<file path="config.mk">
export PLATFORM = asap7
export DESIGN_NAME = apb_irq_ctrl
export DESIGN_NICKNAME = d
export VERILOG_FILES = /design/src/rtl/irq_ctrl_pkg.sv /design/src/rtl/irq_prio_enc.sv /design/src/rtl/apb_irq_ctrl.sv
export SDC_FILE = /design/constraint.sdc
export NUM_CORES = 1
export LEC_CHECK = 0
export BUFFER_PORTS_ARGS = -buffer_cell BUFx4_ASAP7_75t_R
export CORE_ASPECT_RATIO = 0.8
export CORE_MARGIN = 2.5
export CORE_UTILIZATION = 49
export CORNER = TC
export DETAILED_ROUTE_END_ITERATION = 12
export PLACE_DENSITY = 0.79
export SLEW_MARGIN = 30
export SYNTH_ARGS = -nofsm -noshare
export SYNTH_HDL_FRONTEND = slang
export SYNTH_HIERARCHICAL = 1
export SYNTH_MINIMUM_KEEP_SIZE = 0
export SYNTH_SLANG_ARGS = --single-unit
</file>
<file path="constraint.sdc">
# times in ps, capacitances in fF
create_clock -name HCLK -period 321 [get_ports HCLK]
set_clock_uncertainty 15 [all_clocks]
set_input_delay 32.1 -clock HCLK [delete_from_list [all_inputs] [get_ports HCLK]]
set_output_delay 32.1 -clock HCLK [all_outputs]
set_load 2 [all_outputs]
</file>
<file path="src/rtl/irq_ctrl_pkg.sv">
// Shared constants and types for the APB interrupt controller.
package irq_ctrl_pkg;

  // Width of an interrupt source id (up to 32 sources).
  localparam int IRQ_ID_W = 5;

  // Register select values, taken from PADDR[4:2].
  localparam logic [2:0] IRQ_PENDING = 3'd0;
  localparam logic [2:0] IRQ_ENABLE  = 3'd1;
  localparam logic [2:0] IRQ_TYPE    = 3'd2;
  localparam logic [2:0] IRQ_ACTIVE  = 3'd3;
  localparam logic [2:0] IRQ_EOI     = 3'd4;
  localparam logic [2:0] IRQ_SWSET   = 3'd5;

  // Request/acknowledge/end-of-interrupt handshake states.
  typedef enum logic [1:0] {
    IDLE  = 2'd0,
    REQ   = 2'd1,
    SERVE = 2'd2
  } irq_state_e;

endpackage

</file>
<file path="src/rtl/irq_prio_enc.sv">
// Fixed-priority encoder: the lowest-numbered candidate wins.
module irq_prio_enc
  import irq_ctrl_pkg::*;
#(
  parameter int NUM_IRQ = 8
) (
  input  logic [NUM_IRQ-1:0]  cand_i,
  output logic                valid_o,
  output logic [IRQ_ID_W-1:0] id_o
);

  // Scan from the top down so the lowest set index is the last one written.
  always_comb begin
    valid_o = |cand_i;
    id_o    = '0;
    for (int i = NUM_IRQ - 1; i >= 0; i--) begin
      if (cand_i[i]) begin
        id_o = IRQ_ID_W'(i);
      end
    end
  end

endmodule

</file>
<file path="src/rtl/apb_irq_ctrl.sv">
// APB-mapped interrupt controller: per-source edge/level latching, enable
// masking, lowest-id selection and a req/ack/EOI handshake to the core.
module apb_irq_ctrl
  import irq_ctrl_pkg::*;
#(
  parameter int APB_ADDR_WIDTH = 12,
  parameter int NUM_IRQ        = 8
) (
  input  logic                      HCLK,
  input  logic                      HRESET,
  input  logic [APB_ADDR_WIDTH-1:0] PADDR,
  input  logic [31:0]               PWDATA,
  input  logic                      PWRITE,
  input  logic                      PSEL,
  input  logic                      PENABLE,
  output logic [31:0]               PRDATA,
  output logic                      PREADY,
  output logic                      PSLVERR,
  input  logic [NUM_IRQ-1:0]        irq_src_i,
  output logic                      irq_req_o,
  output logic [IRQ_ID_W-1:0]       irq_id_o,
  input  logic                      irq_ack_i
);

  irq_state_e          state_q, state_d;
  logic [IRQ_ID_W-1:0] id_q, id_d;
  logic [NUM_IRQ-1:0]  enable_q, enable_d;
  logic [NUM_IRQ-1:0]  type_q, type_d;
  logic [NUM_IRQ-1:0]  src_q, src_d;
  logic [NUM_IRQ-1:0]  pend_edge_q, pend_edge_d;
  logic [NUM_IRQ-1:0]  swset_q, swset_d;

  logic                wr_en, rd_en, eoi_wr, ack_take;
  logic [2:0]          reg_sel;
  logic [NUM_IRQ-1:0]  wr_data, w1c_mask, swset_mask, id_mask, ack_clr;
  logic [NUM_IRQ-1:0]  pending, cand, pend_nxt, cand_nxt;
  logic                sel_valid, keep_req;
  logic [IRQ_ID_W-1:0] sel_id;
  logic                unused_bits;

  assign PREADY      = 1'b1;
  assign PSLVERR     = 1'b0;
  assign unused_bits = ^{PADDR, PWDATA};

  assign wr_en   = PSEL & PENABLE & PWRITE;
  assign rd_en   = PSEL & PENABLE & ~PWRITE;
  assign reg_sel = PADDR[4:2];
  assign wr_data = PWDATA[NUM_IRQ-1:0];
  assign id_mask = NUM_IRQ'(1) << id_q;

  assign w1c_mask   = (wr_en && reg_sel == IRQ_PENDING) ? wr_data : '0;
  assign swset_mask = (wr_en && reg_sel == IRQ_SWSET) ? wr_data : '0;
  assign eoi_wr     = wr_en && reg_sel == IRQ_EOI;
  assign ack_take   = (state_q == REQ) && irq_ack_i;
  assign ack_clr    = ack_take ? (id_mask & type_q) : '0;

  // Edge sources use the latched flag; level sources follow the wire plus the
  // software-set latch, so their pending bit needs no extra cycle.
  assign pending = (pend_edge_q & type_q) | ((irq_src_i | swset_q) & ~type_q);
  assign cand    = pending & enable_q;

  // What the candidate vector will be after this edge, so a software write
  // that masks or clears the requested id retracts the request immediately.
  assign pend_nxt = (pend_edge_d & type_q) | ((irq_src_i | swset_d) & ~type_q);
  assign cand_nxt = pend_nxt & enable_d;
  assign keep_req = |(cand_nxt & id_mask);

  assign irq_req_o = (state_q == REQ);
  assign irq_id_o  = id_q;

  irq_prio_enc #(
    .NUM_IRQ (NUM_IRQ)
  ) u_prio (
    .cand_i  (cand),
    .valid_o (sel_valid),
    .id_o    (sel_id)
  );

  // Register-file next state; on a same-cycle set and clear the set wins.
  always_comb begin
    enable_d = enable_q;
    type_d   = type_q;
    src_d    = irq_src_i;
    if (wr_en && reg_sel == IRQ_ENABLE) begin
      enable_d = wr_data;
    end
    if (wr_en && reg_sel == IRQ_TYPE) begin
      type_d = wr_data;
    end
    pend_edge_d = ((irq_src_i & ~src_q) | swset_mask
                   | (pend_edge_q & ~(w1c_mask | ack_clr))) & type_q;
    swset_d     = (swset_mask | (swset_q & ~w1c_mask)) & ~type_q;
  end

  // Handshake FSM: latch the winner, wait for ack, then wait for EOI.
  always_comb begin
    state_d = state_q;
    id_d    = id_q;
    case (state_q)
      IDLE: begin
        if (sel_valid) begin
          state_d = REQ;
          id_d    = sel_id;
        end
      end
      REQ: begin
        if (irq_ack_i) begin
          state_d = SERVE;
        end else if (!keep_req) begin
          state_d = IDLE;
        end
      end
      SERVE: begin
        if (eoi_wr) begin
          state_d = IDLE;
        end
      end
      default: state_d = IDLE;
    endcase
  end

  // Combinational read mux; quiet outside a read access phase.
  always_comb begin
    PRDATA = '0;
    if (rd_en) begin
      case (reg_sel)
        IRQ_PENDING: PRDATA = 32'(pending);
        IRQ_ENABLE:  PRDATA = 32'(enable_q);
        IRQ_TYPE:    PRDATA = 32'(type_q);
        IRQ_ACTIVE:  PRDATA = {(state_q == SERVE), 26'd0, id_q};
        default:     PRDATA = '0;
      endcase
    end
  end

  // All state flops, cleared asynchronously.
  always_ff @(posedge HCLK or negedge HRESET) begin
    if (!HRESET) begin
      state_q     <= IDLE;
      id_q        <= '0;
      enable_q    <= '0;
      type_q      <= '0;
      src_q       <= '0;
      pend_edge_q <= '0;
      swset_q     <= '0;
    end else begin
      state_q     <= state_d;
      id_q        <= id_d;
      enable_q    <= enable_d;
      type_q      <= type_d;
      src_q       <= src_d;
      pend_edge_q <= pend_edge_d;
      swset_q     <= swset_d;
    end
  end

endmodule

</file>
==> flow_summary.json, run 1 <==
{
  "status": "complete, but fails checks",
  "failed_checks": "negative setup slack",
  "dp.final_hpwl_um": 960.8,
  "vias_per_cell": 6.833,
  "routed_wirelength_mm": 1.249,
  "cts.path.max_buffers": 2,
  "avgSynthCellArea_um2": 0.1283,
  "drc": 0,
  "clk_pin_slew_ps": 26,
  "finalSetupViolCount": 6,
  "h-tree-depth": 2,
  "crit_type": "reg -> reg",
  "required_ps": 348,
  "via_count": 4045,
  "fin_nets": 588,
  "place_inst": 541,
  "ys_seq_elements": 47,
  "synthFlopType": "DFFASRHQNx1",
  "timing.final.max_slew_violations": 0,
  "n_antenna_cell": 0,
  "synth_top_area_share_pct": 38.78,
  "finalNonFillerCells": 592,
  "cp_slowest_cell": "DFFASRHQNx1",
  "area_delta_synth_final_pct": 32.81,
  "drive_above_1_share_pct": 38.30,
  "clock_latency_ps": 59,
  "cpMostUsedCell": "AO21x1",
  "finish.instance_area_um2": 61.02,
  "finalCritPeriodShare_pct": 102.4,
  "postRouteAntennaNets": 0,
  "ios": 98,
  "yosysMostFrequentCell": "DFFASRHQNx1",
  "peakVddDrop_mv": 7.464,
  "critical_path.max_stage_delay_ps": 73,
  "routedWlPerCell_um": 2.110,
  "crit_fanout": 6,
  "async_flop_share_pct": 100.0,
  "hold_slack_ps": 1.597,
  "yosysTopAreaCell": "DFFASRHQNx1",
  "synthAdderAreaFrac_pct": 0,
  "crit_path_end_kind": "flop",
  "synthSimpleGateAreaFrac_pct": 26.28,
  "grt_pass1_wl_mm": 1.873,
  "fin_util_pct": 67.84,
  "synth_cells": 358,
  "arrival_ps": 356,
  "dr.pass1.iters": 4,
  "die_w_um": 15.83,
  "p_total_mw": 0.7238,
  "drt_iter0_drc": 159,
  "finalHoldViolations": 0,
  "rsz0062_at_grt": "yes",
  "synth-compound-area-share_pct": 23.33,
  "gp_congestion": 0.6197,
  "grt_max_degree": 48,
  "power_leakage_nw": 47.36,
  "fp-row-count": 31,
  "p_per_area_nw_per_um2": 11860,
  "crit_path_cell_trace": "AND3x1, AO21x1, NOR2x1, OR4x1, OR4x2, AND3x4, INVx4, AO21x1",
  "p_comb_share_pct": 54.0,
  "switching_share_pct": 38.28,
  "intPower_mw": 0.4467,
  "synth_warnings": 33,
  "ys_seq_area_share_pct": 38.78,
  "die_y_um": 13.66,
  "synth_xor_area_share_pct": 0,
  "synthesis.area_um2": 45.94,
  "synth_cell_types": 36,
  "synth_comb_area_leader": "simple AND/OR/NAND/NOR gates",
  "fin_tns_setup_ps": -38.96,
  "numClockSinks": 47,
  "seqPwrFrac_pct": 31.0,
  "track_usage_pct": 6.706,
  "synth_area_leaders": "DFFASRHQNx1 (39%), NAND2x1 (6.7%), BUFx2 (5.7%)",
  "start_util_pct": 51.08,
  "start_kind": "flop",
  "fin_ws_ps": -7.707,
  "fmax_mhz": 3042,
  "power.switching_mw": 0.2771,
  "dieArea_um2": 216.2,
  "core_region_area_um2": 89.94,
  "cts_tree": "done",
  "place_ws_ps": -22.34,
  "tightestPinTransition_ps": 82.14,
  "hold_class": "in -> reg",
  "clockPowerShare_pct": 15.0,
  "cts_buffers": 5,
  "io_buffers": 39,
  "finalCriticalPeriod_ps": 328.7,
  "relSlewSlack_pct": 74.33,
  "cap_violations": 0,
  "placed_area_um2": 56.28,
  "grt_pass1_vias": 3683,
  "grt_overflow_total": 0,
  "synthTopCellsByCount": "DFFASRHQNx1 (47), INVx1 (39), BUFx2 (36), NAND2x1 (35), AO21x1 (26)",
  "cts-root-buf": "BUFx4"
}
==> registers in the layout, summed over array words and instances (netlist names) <==
register,flops
irq_id_o,5
swset_q,8
type_q,8
state_q,2
src_q,8
pend_edge_q,8
enable_q,8
==> layout by cell type, fill, tap and decap left out, types with 3 or more instances in the layout <==
| cell type | n |
|---|---|
| BUFx3 | 59 |
| BUFx2 | 34 |
| AND3x1 | 18 |
| AO32x1 | 5 |
| BUFx4 | 40 |
| AO22x1 | 3 |
| INVx1 | 36 |
| DFFASRHQNx1 | 47 |
| INVx2 | 4 |
| TIELOx1 | 26 |
| OA21x2 | 24 |
| BUFx6f | 3 |
| AND2x2 | 14 |
| NOR2x1 | 21 |
| OR2x2 | 6 |
| OR5x1 | 4 |
| AO221x1 | 7 |
| AOI22x1 | 4 |
| AND4x1 | 12 |
| OAI22x1 | 3 |
| AOI21x1 | 15 |
| OR3x1 | 6 |
| AO21x1 | 26 |
| BUFx4f | 3 |
| AND5x1 | 4 |
| NAND2x1 | 35 |
| TIEHIx1 | 48 |
| OR4x1 | 3 |
==> layout make-up <==
cell class / count / area (um^2)
clock buffer: 7 / 0.8894
fill: 460 / 28.93
timing repair buffer: 136 / 12.47
sequential: 47 / 17.82
tie: 74 / 3.237
tap: 62 / 1.808
multi-input combinational: 225 / 22.91
inverter: 41 / 1.895
==> cells by family (layout without fill, tap and decap cells) <==
group | count (synthesis) | in the layout
flip-flops | 47 | 47
AO/OA/AOI/OAI | 96 | 96
AND/OR/NAND/NOR | 129 | 129
other | 3 | 74
buffers and inverters | 83 | 184
==> worst max-delay path: cells and delay by family (launching register included) <==
kind,cells,cell delay (ps)
AOI/OAI and AO/OA,2,41
buffers and inverters,1,12
and+or+nand+nor,5,169
DFF,1,73
==> power groups by stage <==
stage / registers [mW] / clock network [mW] / logic (mW)
floorplan: 0.227 / 0 / 0.242
global placement: 0.228 / 0 / 0.352
detailed placement: 0.229 / 0 / 0.355
CTS: 0.225 / 0.108 / 0.377
global route: 0.227 / 0.113 / 0.406
finish: 0.225 / 0.108 / 0.391
==> per-layer routing <==
metal / routed length, um / part of all wire, % / GRT usage [%] / vias to the layer above
M1: - / - / - / 1482
M2: 418 / 33 / 15.38 / 2131
M3: 579 / 46 / 12.77 / 368
M4: 190 / 15 / 2.679 / 60
M5: 59 / 4.7 / 1.782 / 4
M6: 1 / 0.080 / 0 / 0
M7: 0 / 0 / 0 / -
==> timing repair <==
action / 4_1_cts / 5_1_grt
resized for setup: 4 / 3
setup buffers: 4 / 5
endpoints found under the hold margin: 78 / 16
hold buffers: 30 / 4
endpoints found under the setup margin: 5 / 11
pin swaps: 6 / 5
==> worst paths after layout <==
path / start / to / slack [ps] / depth (start not counted)
max reg2reg: type_q[4] / irq_id_o[1] / -8 / 8
min in group asynchronous: HRESET / src_q[7] / 9 / 4
max in group asynchronous: HRESET / swset_q[4] / 187 / 6
max: type_q[4] / irq_id_o[1] / -8 / 8
min reg2reg: src_q[0] / pend_edge_q[0] / 51 / 2
min: irq_src_i[4] / src_q[4] / 2 / 3
(Power assumes the default switching activity.)
==> run 2: changes to the inputs <==
Settings changed: ABC_AREA from default to 1, CORE_UTILIZATION 49 to 50.
==> run 2 against run 1 <==
The flow still finishes with violations (negative setup slack). Die area grew 6.4%. Combinational power shrank 9.2%. Setup slack lost 0.21 ps. Sequential power shrank 11%. Critical endpoint is now irq_id_o[3]. Critical path type unchanged. Cell count grew 11%. Synthesized cell count grew 18%. Global-route usage shrank 0.082 points. Flip-flop and latch count is the same.
==> flow_summary.json, run 2 <==
{
  "yosysTopAreaCell": "DFFASRHQNx1",
  "synth_area_leaders": "DFFASRHQNx1 (35%), OAI21x1 (12%), NOR2x1 (8.2%)",
  "cts.path.max_buffers": 2,
  "hold_slack_ps": 1.608,
  "fin_util_pct": 68.53,
  "failed_checks": "negative setup slack",
  "status": "complete, but fails checks",
  "cap_violations": 0,
  "hold_class": "in -> reg",
  "mostFrequentLayoutCell": "BUFx3",
  "wl_m2_um": 433,
  "synthesis.area_um2": 51.48,
  "fp-row-count": 32,
  "drt_iter0_drc": 72,
  "gp_congestion": 0.5732,
  "track_usage_pct": 6.623,
  "dr.pass1.iters": 4,
  "cts_buffers": 5,
  "maxUsedRoutingLayer": "M5",
  "required_ps": 348,
  "crit_type": "reg -> reg",
  "final_cell_mix": "BUFx3 (62), INVx1 (58), OAI21x1 (51)",
  "p_total_mw": 0.6821,
  "dieArea_um2": 230.0,
  "cts_tree": "done",
  "drive_above_1_share_pct": 34.40,
  "yosysMostFrequentCell": "INVx1",
  "ios": 98,
  "reg2reg_from": "type_q[3]",
  "path_buf_inv": 2,
  "rr_endpoint": "irq_id_o[3]",
  "cts-root-buf": "BUFx4",
  "routedWlPerCell_um": 1.903,
  "synth_cell_types": 27,
  "rrSetupSlack_ps": -8,
  "cp_top_family": "simple AND/OR/NAND/NOR gates",
  "power_leakage_nw": 52.84,
  "vias_per_cell": 6.141,
  "finalSetupViolCount": 5,
  "finalCritPeriodShare_pct": 102.5,
  "finish.instance_area_um2": 66.82,
  "grt_pass1_vias": 3735,
  "postRouteAntennaNets": 0,
  "n_antenna_cell": 0,
  "grt_pass1_wl_mm": 1.951,
  "synth_warnings": 33,
  "area_delta_synth_final_pct": 29.79,
  "drc": 0,
  "die_w_um": 16.34,
  "fmax_mhz": 3040,
  "cp_slowest_cell": "DFFASRHQNx1",
  "arrival_ps": 356,
  "synth_cells": 424,
  "finalHoldViolations": 0,
  "crit_cells": 11,
  "dp.final_hpwl_um": 953.1,
  "clk_pin_slew_ps": 28,
  "fin_nets": 653,
  "h-tree-depth": 2,
  "ys_seq_elements": 47,
  "tightestPinTransition_ps": 173.9,
  "grt_overflow_total": 0,
  "synthFlopType": "DFFASRHQNx1",
  "p_per_area_nw_per_um2": 10210,
  "placed_area_um2": 61.28,
  "crit_path_cell_trace": "OAI21x1, OA21x2, NOR2x1, NOR2x1, AND3x4, NAND2x2, INVx2, OR3x1, BUFx6f, NAND2x1, OA21x2",
  "io_buffers": 39,
  "crit_path_end_kind": "flop",
  "crit_start": "type_q[3]",
  "start_kind": "flop",
  "die_y_um": 14.08,
  "async_flop_share_pct": 100.0,
  "crit_fanout": 5,
  "routed_wirelength_mm": 1.256,
  "core_region_area_um2": 97.51,
  "critPathCapture": "irq_id_o[3]",
  "synth_top_area_share_pct": 34.61,
  "synthTopCellsByCount": "INVx1 (66), OAI21x1 (51), NOR2x1 (48), DFFASRHQNx1 (47), NAND2x1 (44)",
  "clock_latency_ps": 59,
  "critical_path.max_stage_delay_ps": 74,
  "dr_wl_m3_um": 614,
  "relSlewSlack_pct": 45.67,
  "avgSynthCellArea_um2": 0.1214,
  "via_count": 4053,
  "ys_seq_area_share_pct": 34.61,
  "finalCriticalPeriod_ps": 328.9,
  "timing.final.max_slew_violations": 0,
  "grt_max_degree": 39,
  "rsz0062_at_grt": "yes",
  "r2r_cells": 11,
  "fin_ws_ps": -7.920,
  "wl_m4_um": 169,
  "peakVddDrop_mv": 5.924,
  "start_util_pct": 52.80,
  "numClockSinks": 47
}
run 2: cell count changes after synthesis, sizes merged, moves of 6 or more:
cell   delta
OAI21    +49
OR2       -6
NAND3     +9
BUF       -7
INV      +35
NOR2     +30
AO221     -7
OA21      -8
AND3     -15
NOR3      +7
NAND2    +13
AND4     -11
AND2      +7
run 2: logic make-up (layout without fill, tap and decap cells):
logic type	after synthesis	count (layout)	synth area share (%)
other	3	74	0.2549
AND/OR/NAND/NOR	148	148	28.89
AO/OA/AOI/OAI	115	115	24.19
flip-flops	47	47	34.61
buffers and inverters	111	212	12.06
run 2: repair_timing:
action                     4_1_cts  5_1_grt
gates resized for setup          4        8
setup endpoints to repair        6        9
setup buffers                   16       12
hold endpoints to repair        57        1
gates cloned                     1        0
pin swaps                        2        1
hold buffers                    22        1
run 2: layout make-up:
class                      count  area, um^2
clock buffer                   8       1.123
fill                         513       30.69
inverter                      76       3.616
multi-input combinational    263       27.50
sequential                    47       17.82
tap                           64       1.866
tie                           74       3.237
timing repair buffer         128       11.66
run 2: worst min path at each step:
stage	end	cells after the start	slack, ps	startpoint
after global placement	src_q[6]	1	33	irq_src_i[6]
after floorplan	enable_q[0]	0	-4	HRESET
after global routing	src_q[4]	3	0.02	irq_src_i[4]
after CTS	src_q[7]	3	0.3	irq_src_i[7]
after detailed placement	src_q[6]	1	33	irq_src_i[6]
final	src_q[0]	3	2	irq_src_i[0]
run 2: per-layer routing:
layer / vias up / GRT usage, %
M1: 1584 / -
M2: 2129 / 14.95
M3: 299 / 13.59
M4: 41 / 2.361
M5: 0 / 1.078
M6: 0 / 0
M7: - / 0
run 2: tightest hold or removal path, stage by stage:
cell   delay [ps]
BUFx2          15
BUFx4          27
BUFx2          20
run 2: where the power goes:
part	switching (mW)	total, mW	internal (mW)	leakage [nW]
registers	0.0297	0.201	0.172	7.58
clock network	0.0579	0.125	0.0674	1.52
logic	0.186	0.355	0.170	43.7
total	0.273	0.682	0.409	52.8
run 2: through the flow:
stage               instances  TNS (ps)  setup slack (ps)
finish                    660    -26.90            -7.920
global route              660    -63.98            -13.53
CTS                       648    -2.806            -1.056
detailed placement        601    -4.975            -1.611
global placement          601         0            0.7273
floorplan                 495    -36.38            -7.516
==> run 3: changes to the inputs <==
Settings changed: CORE_UTILIZATION 50 to 55, PLACE_DENSITY 0.79 to 0.82.
Clock period 321 ps to 370 ps, I/O delays scaled along.
==> run 3 against run 2 <==
The flow now finishes without violations. Utilization fell by 0.98 points. Non-clock buffer count fell by 59. Critical path depth down 1. Power decreased by 28%. Flip-flop and latch count is the same. Critical path type unchanged. Largest power group unchanged. Highest routed layer unchanged.
==> flow_summary.json, run 3 (synthesized netlist as in run 2, its figures left out) <==
{
  "crit_path_end_kind": "flop",
  "drive_above_1_share_pct": 25.14,
  "clk_pin_slew_ps": 27,
  "grt_overflow_total": 0,
  "cp_top_family": "simple AND/OR/NAND/NOR gates",
  "rsz0062_at_grt": "no",
  "numClockSinks": 47,
  "crit_type": "reg -> reg",
  "ios": 98,
  "start_util_pct": 57.24,
  "finalCriticalPeriod_ps": 356.7,
  "area_delta_synth_final_pct": 18.01,
  "h-tree-depth": 2,
  "die_y_um": 13.65,
  "gp_congestion": 0.5734,
  "cp_slowest_cell": "DFFASRHQNx1",
  "dp.final_hpwl_um": 896.7,
  "fin_util_pct": 67.55,
  "routedWlPerCell_um": 1.930,
  "crit_path_cell_trace": "OAI21x1, OA21x2, NOR2x1, NOR2x1, AND3x4, NAND2x2, INVx1, OR3x1, NAND2x1, OA21x2",
  "min-delay-start": "PWDATA[7]",
  "via_count": 3806,
  "path_buf_inv": 1,
  "cts_buffers": 5,
  "hold_depth": 3,
  "hold_class": "in -> reg",
  "vias_per_cell": 6.354,
  "mostFrequentLayoutCell": "INVx1",
  "track_usage_pct": 6.599,
  "tightestPinTransition_ps": 119.1,
  "status": "completed",
  "rrSetupSlack_ps": 13,
  "postRouteAntennaNets": 0,
  "p_per_area_nw_per_um2": 8093,
  "reg2reg_from": "type_q[2]",
  "core_region_area_um2": 89.94,
  "finalSetupViolCount": 0,
  "die_w_um": 15.82,
  "routed_wirelength_mm": 1.156,
  "cts.path.max_buffers": 2,
  "finalHoldViolations": 0,
  "min_to": "enable_q[7]",
  "drc": 0,
  "timing.final.max_slew_violations": 0,
  "crit_fanout": 11,
  "n_antenna_cell": 0,
  "fp-row-count": 31,
  "final_cell_mix": "INVx1 (66), OAI21x1 (51), NOR2x1 (48), TIEHIx1 (48), DFFASRHQNx1 (47)",
  "rr_endpoint": "irq_id_o[0]",
  "grt_pass1_wl_mm": 1.824,
  "critical_path.max_stage_delay_ps": 80,
  "dieArea_um2": 215.9,
  "required_ps": 398,
  "arrival_ps": 384,
  "power_leakage_nw": 42.91,
  "drt_iter0_drc": 96,
  "relSlewSlack_pct": 62.77,
  "peakVddDrop_mv": 3.581,
  "fin_tns_setup_ps": 0,
  "cts_resized": 0,
  "r2r_cells": 10,
  "fin_nets": 594,
  "cap_violations": 0,
  "dr.pass1.iters": 3,
  "cts_tree": "done",
  "finalCritPeriodShare_pct": 96.40,
  "io_buffers": 39,
  "fmax_mhz": 2804,
  "grt_pass1_vias": 3668,
  "cts-root-buf": "BUFx4",
  "start_kind": "flop",
  "clock_latency_ps": 58,
  "grt_max_degree": 48
}
## run 3: cell types whose count changed in the layout (fill, tap and decap cells not counted), moves of 2 or more
cell | previous run | this run
INVx2 | 16 | 9
BUFx3 | 62 | 8
NAND2x1 | 42 | 44
BUFx6f | 4 | 1
BUFx10 | 3 | 0
NAND2x2 | 6 | 4
INVx1 | 58 | 66
## run 3: final cells by class
class | instances | area (um^2)
well taps | 62 | 1.808
flip-flops and latches | 47 | 17.82
clock buffers | 6 | 0.5832
fillers | 490 | 29.19
tie cells | 74 | 3.237
clock inverters | 2 | 0.1458
multi-input cells | 263 | 27.32
inverters | 76 | 3.485
repair buffers | 69 | 6.357
## run 3: worst max-delay path by stage
| stage | start | endpoint | slack [ps] | cells past startpoint |
|---|---|---|---|---|
| final | type_q[2] | irq_id_o[0] | 13 | 10 |
| after global routing | type_q[2] | irq_id_o[4] | 3 | 10 |
| after floorplan | type_q[4] | irq_id_o[0] | 20 | 11 |
| after CTS | type_q[3] | irq_id_o[2] | 17 | 10 |
| after global placement | type_q[1] | irq_id_o[1] | 25 | 10 |
| after detailed placement | type_q[2] | irq_id_o[0] | 21 | 10 |
## run 3: repair_timing
action / 4_1_cts / 5_1_grt
setup buffers: 0 / 0
hold buffers: 21 / 0
endpoints found under the hold margin: 57 / 0
## run 3: stage by stage
step	area (um^2)	setup slack [ps]	total power [mW]	cells	hold slack (ps)
4_1_cts	60.75	16.85	0.4918	599	5.609
3_5_place_dp	58.50	20.57	0.4097	570	37.96
5_1_grt	60.75	2.784	0.5107	599	5.316
6_report	60.75	13.31	0.4917	599	6.428
2_1_floorplan	54.59	19.57	0.3625	495	0.8373
3_3_place_gp	58.50	24.55	0.4064	570	37.76
## run 3: tightest hold or removal path, cell delays in order
cell     delay [ps]
BUFx4            23
INVx1            22
OAI21x1          15
## run 3: layer usage
metal | vias to the layer above | track usage, % | wire length, um
M1 | 1466 | - | -
M2 | 2048 | 14.88 | 427
M3 | 253 | 12.74 | 529
M4 | 39 | 2.948 | 158
M5 | 0 | 1.498 | 40
M6 | 0 | 0 | 0
M7 | - | 0 | 0
## run 3: where the power goes
| group | switching, mW | total (mW) | internal (mW) |
|---|---|---|---|
| registers | 0.0300 | 0.179 | 0.149 |
| clock network | 0.0511 | 0.0806 | 0.0295 |
| logic | 0.137 | 0.232 | 0.0946 |
| total | 0.219 | 0.492 | 0.273 |
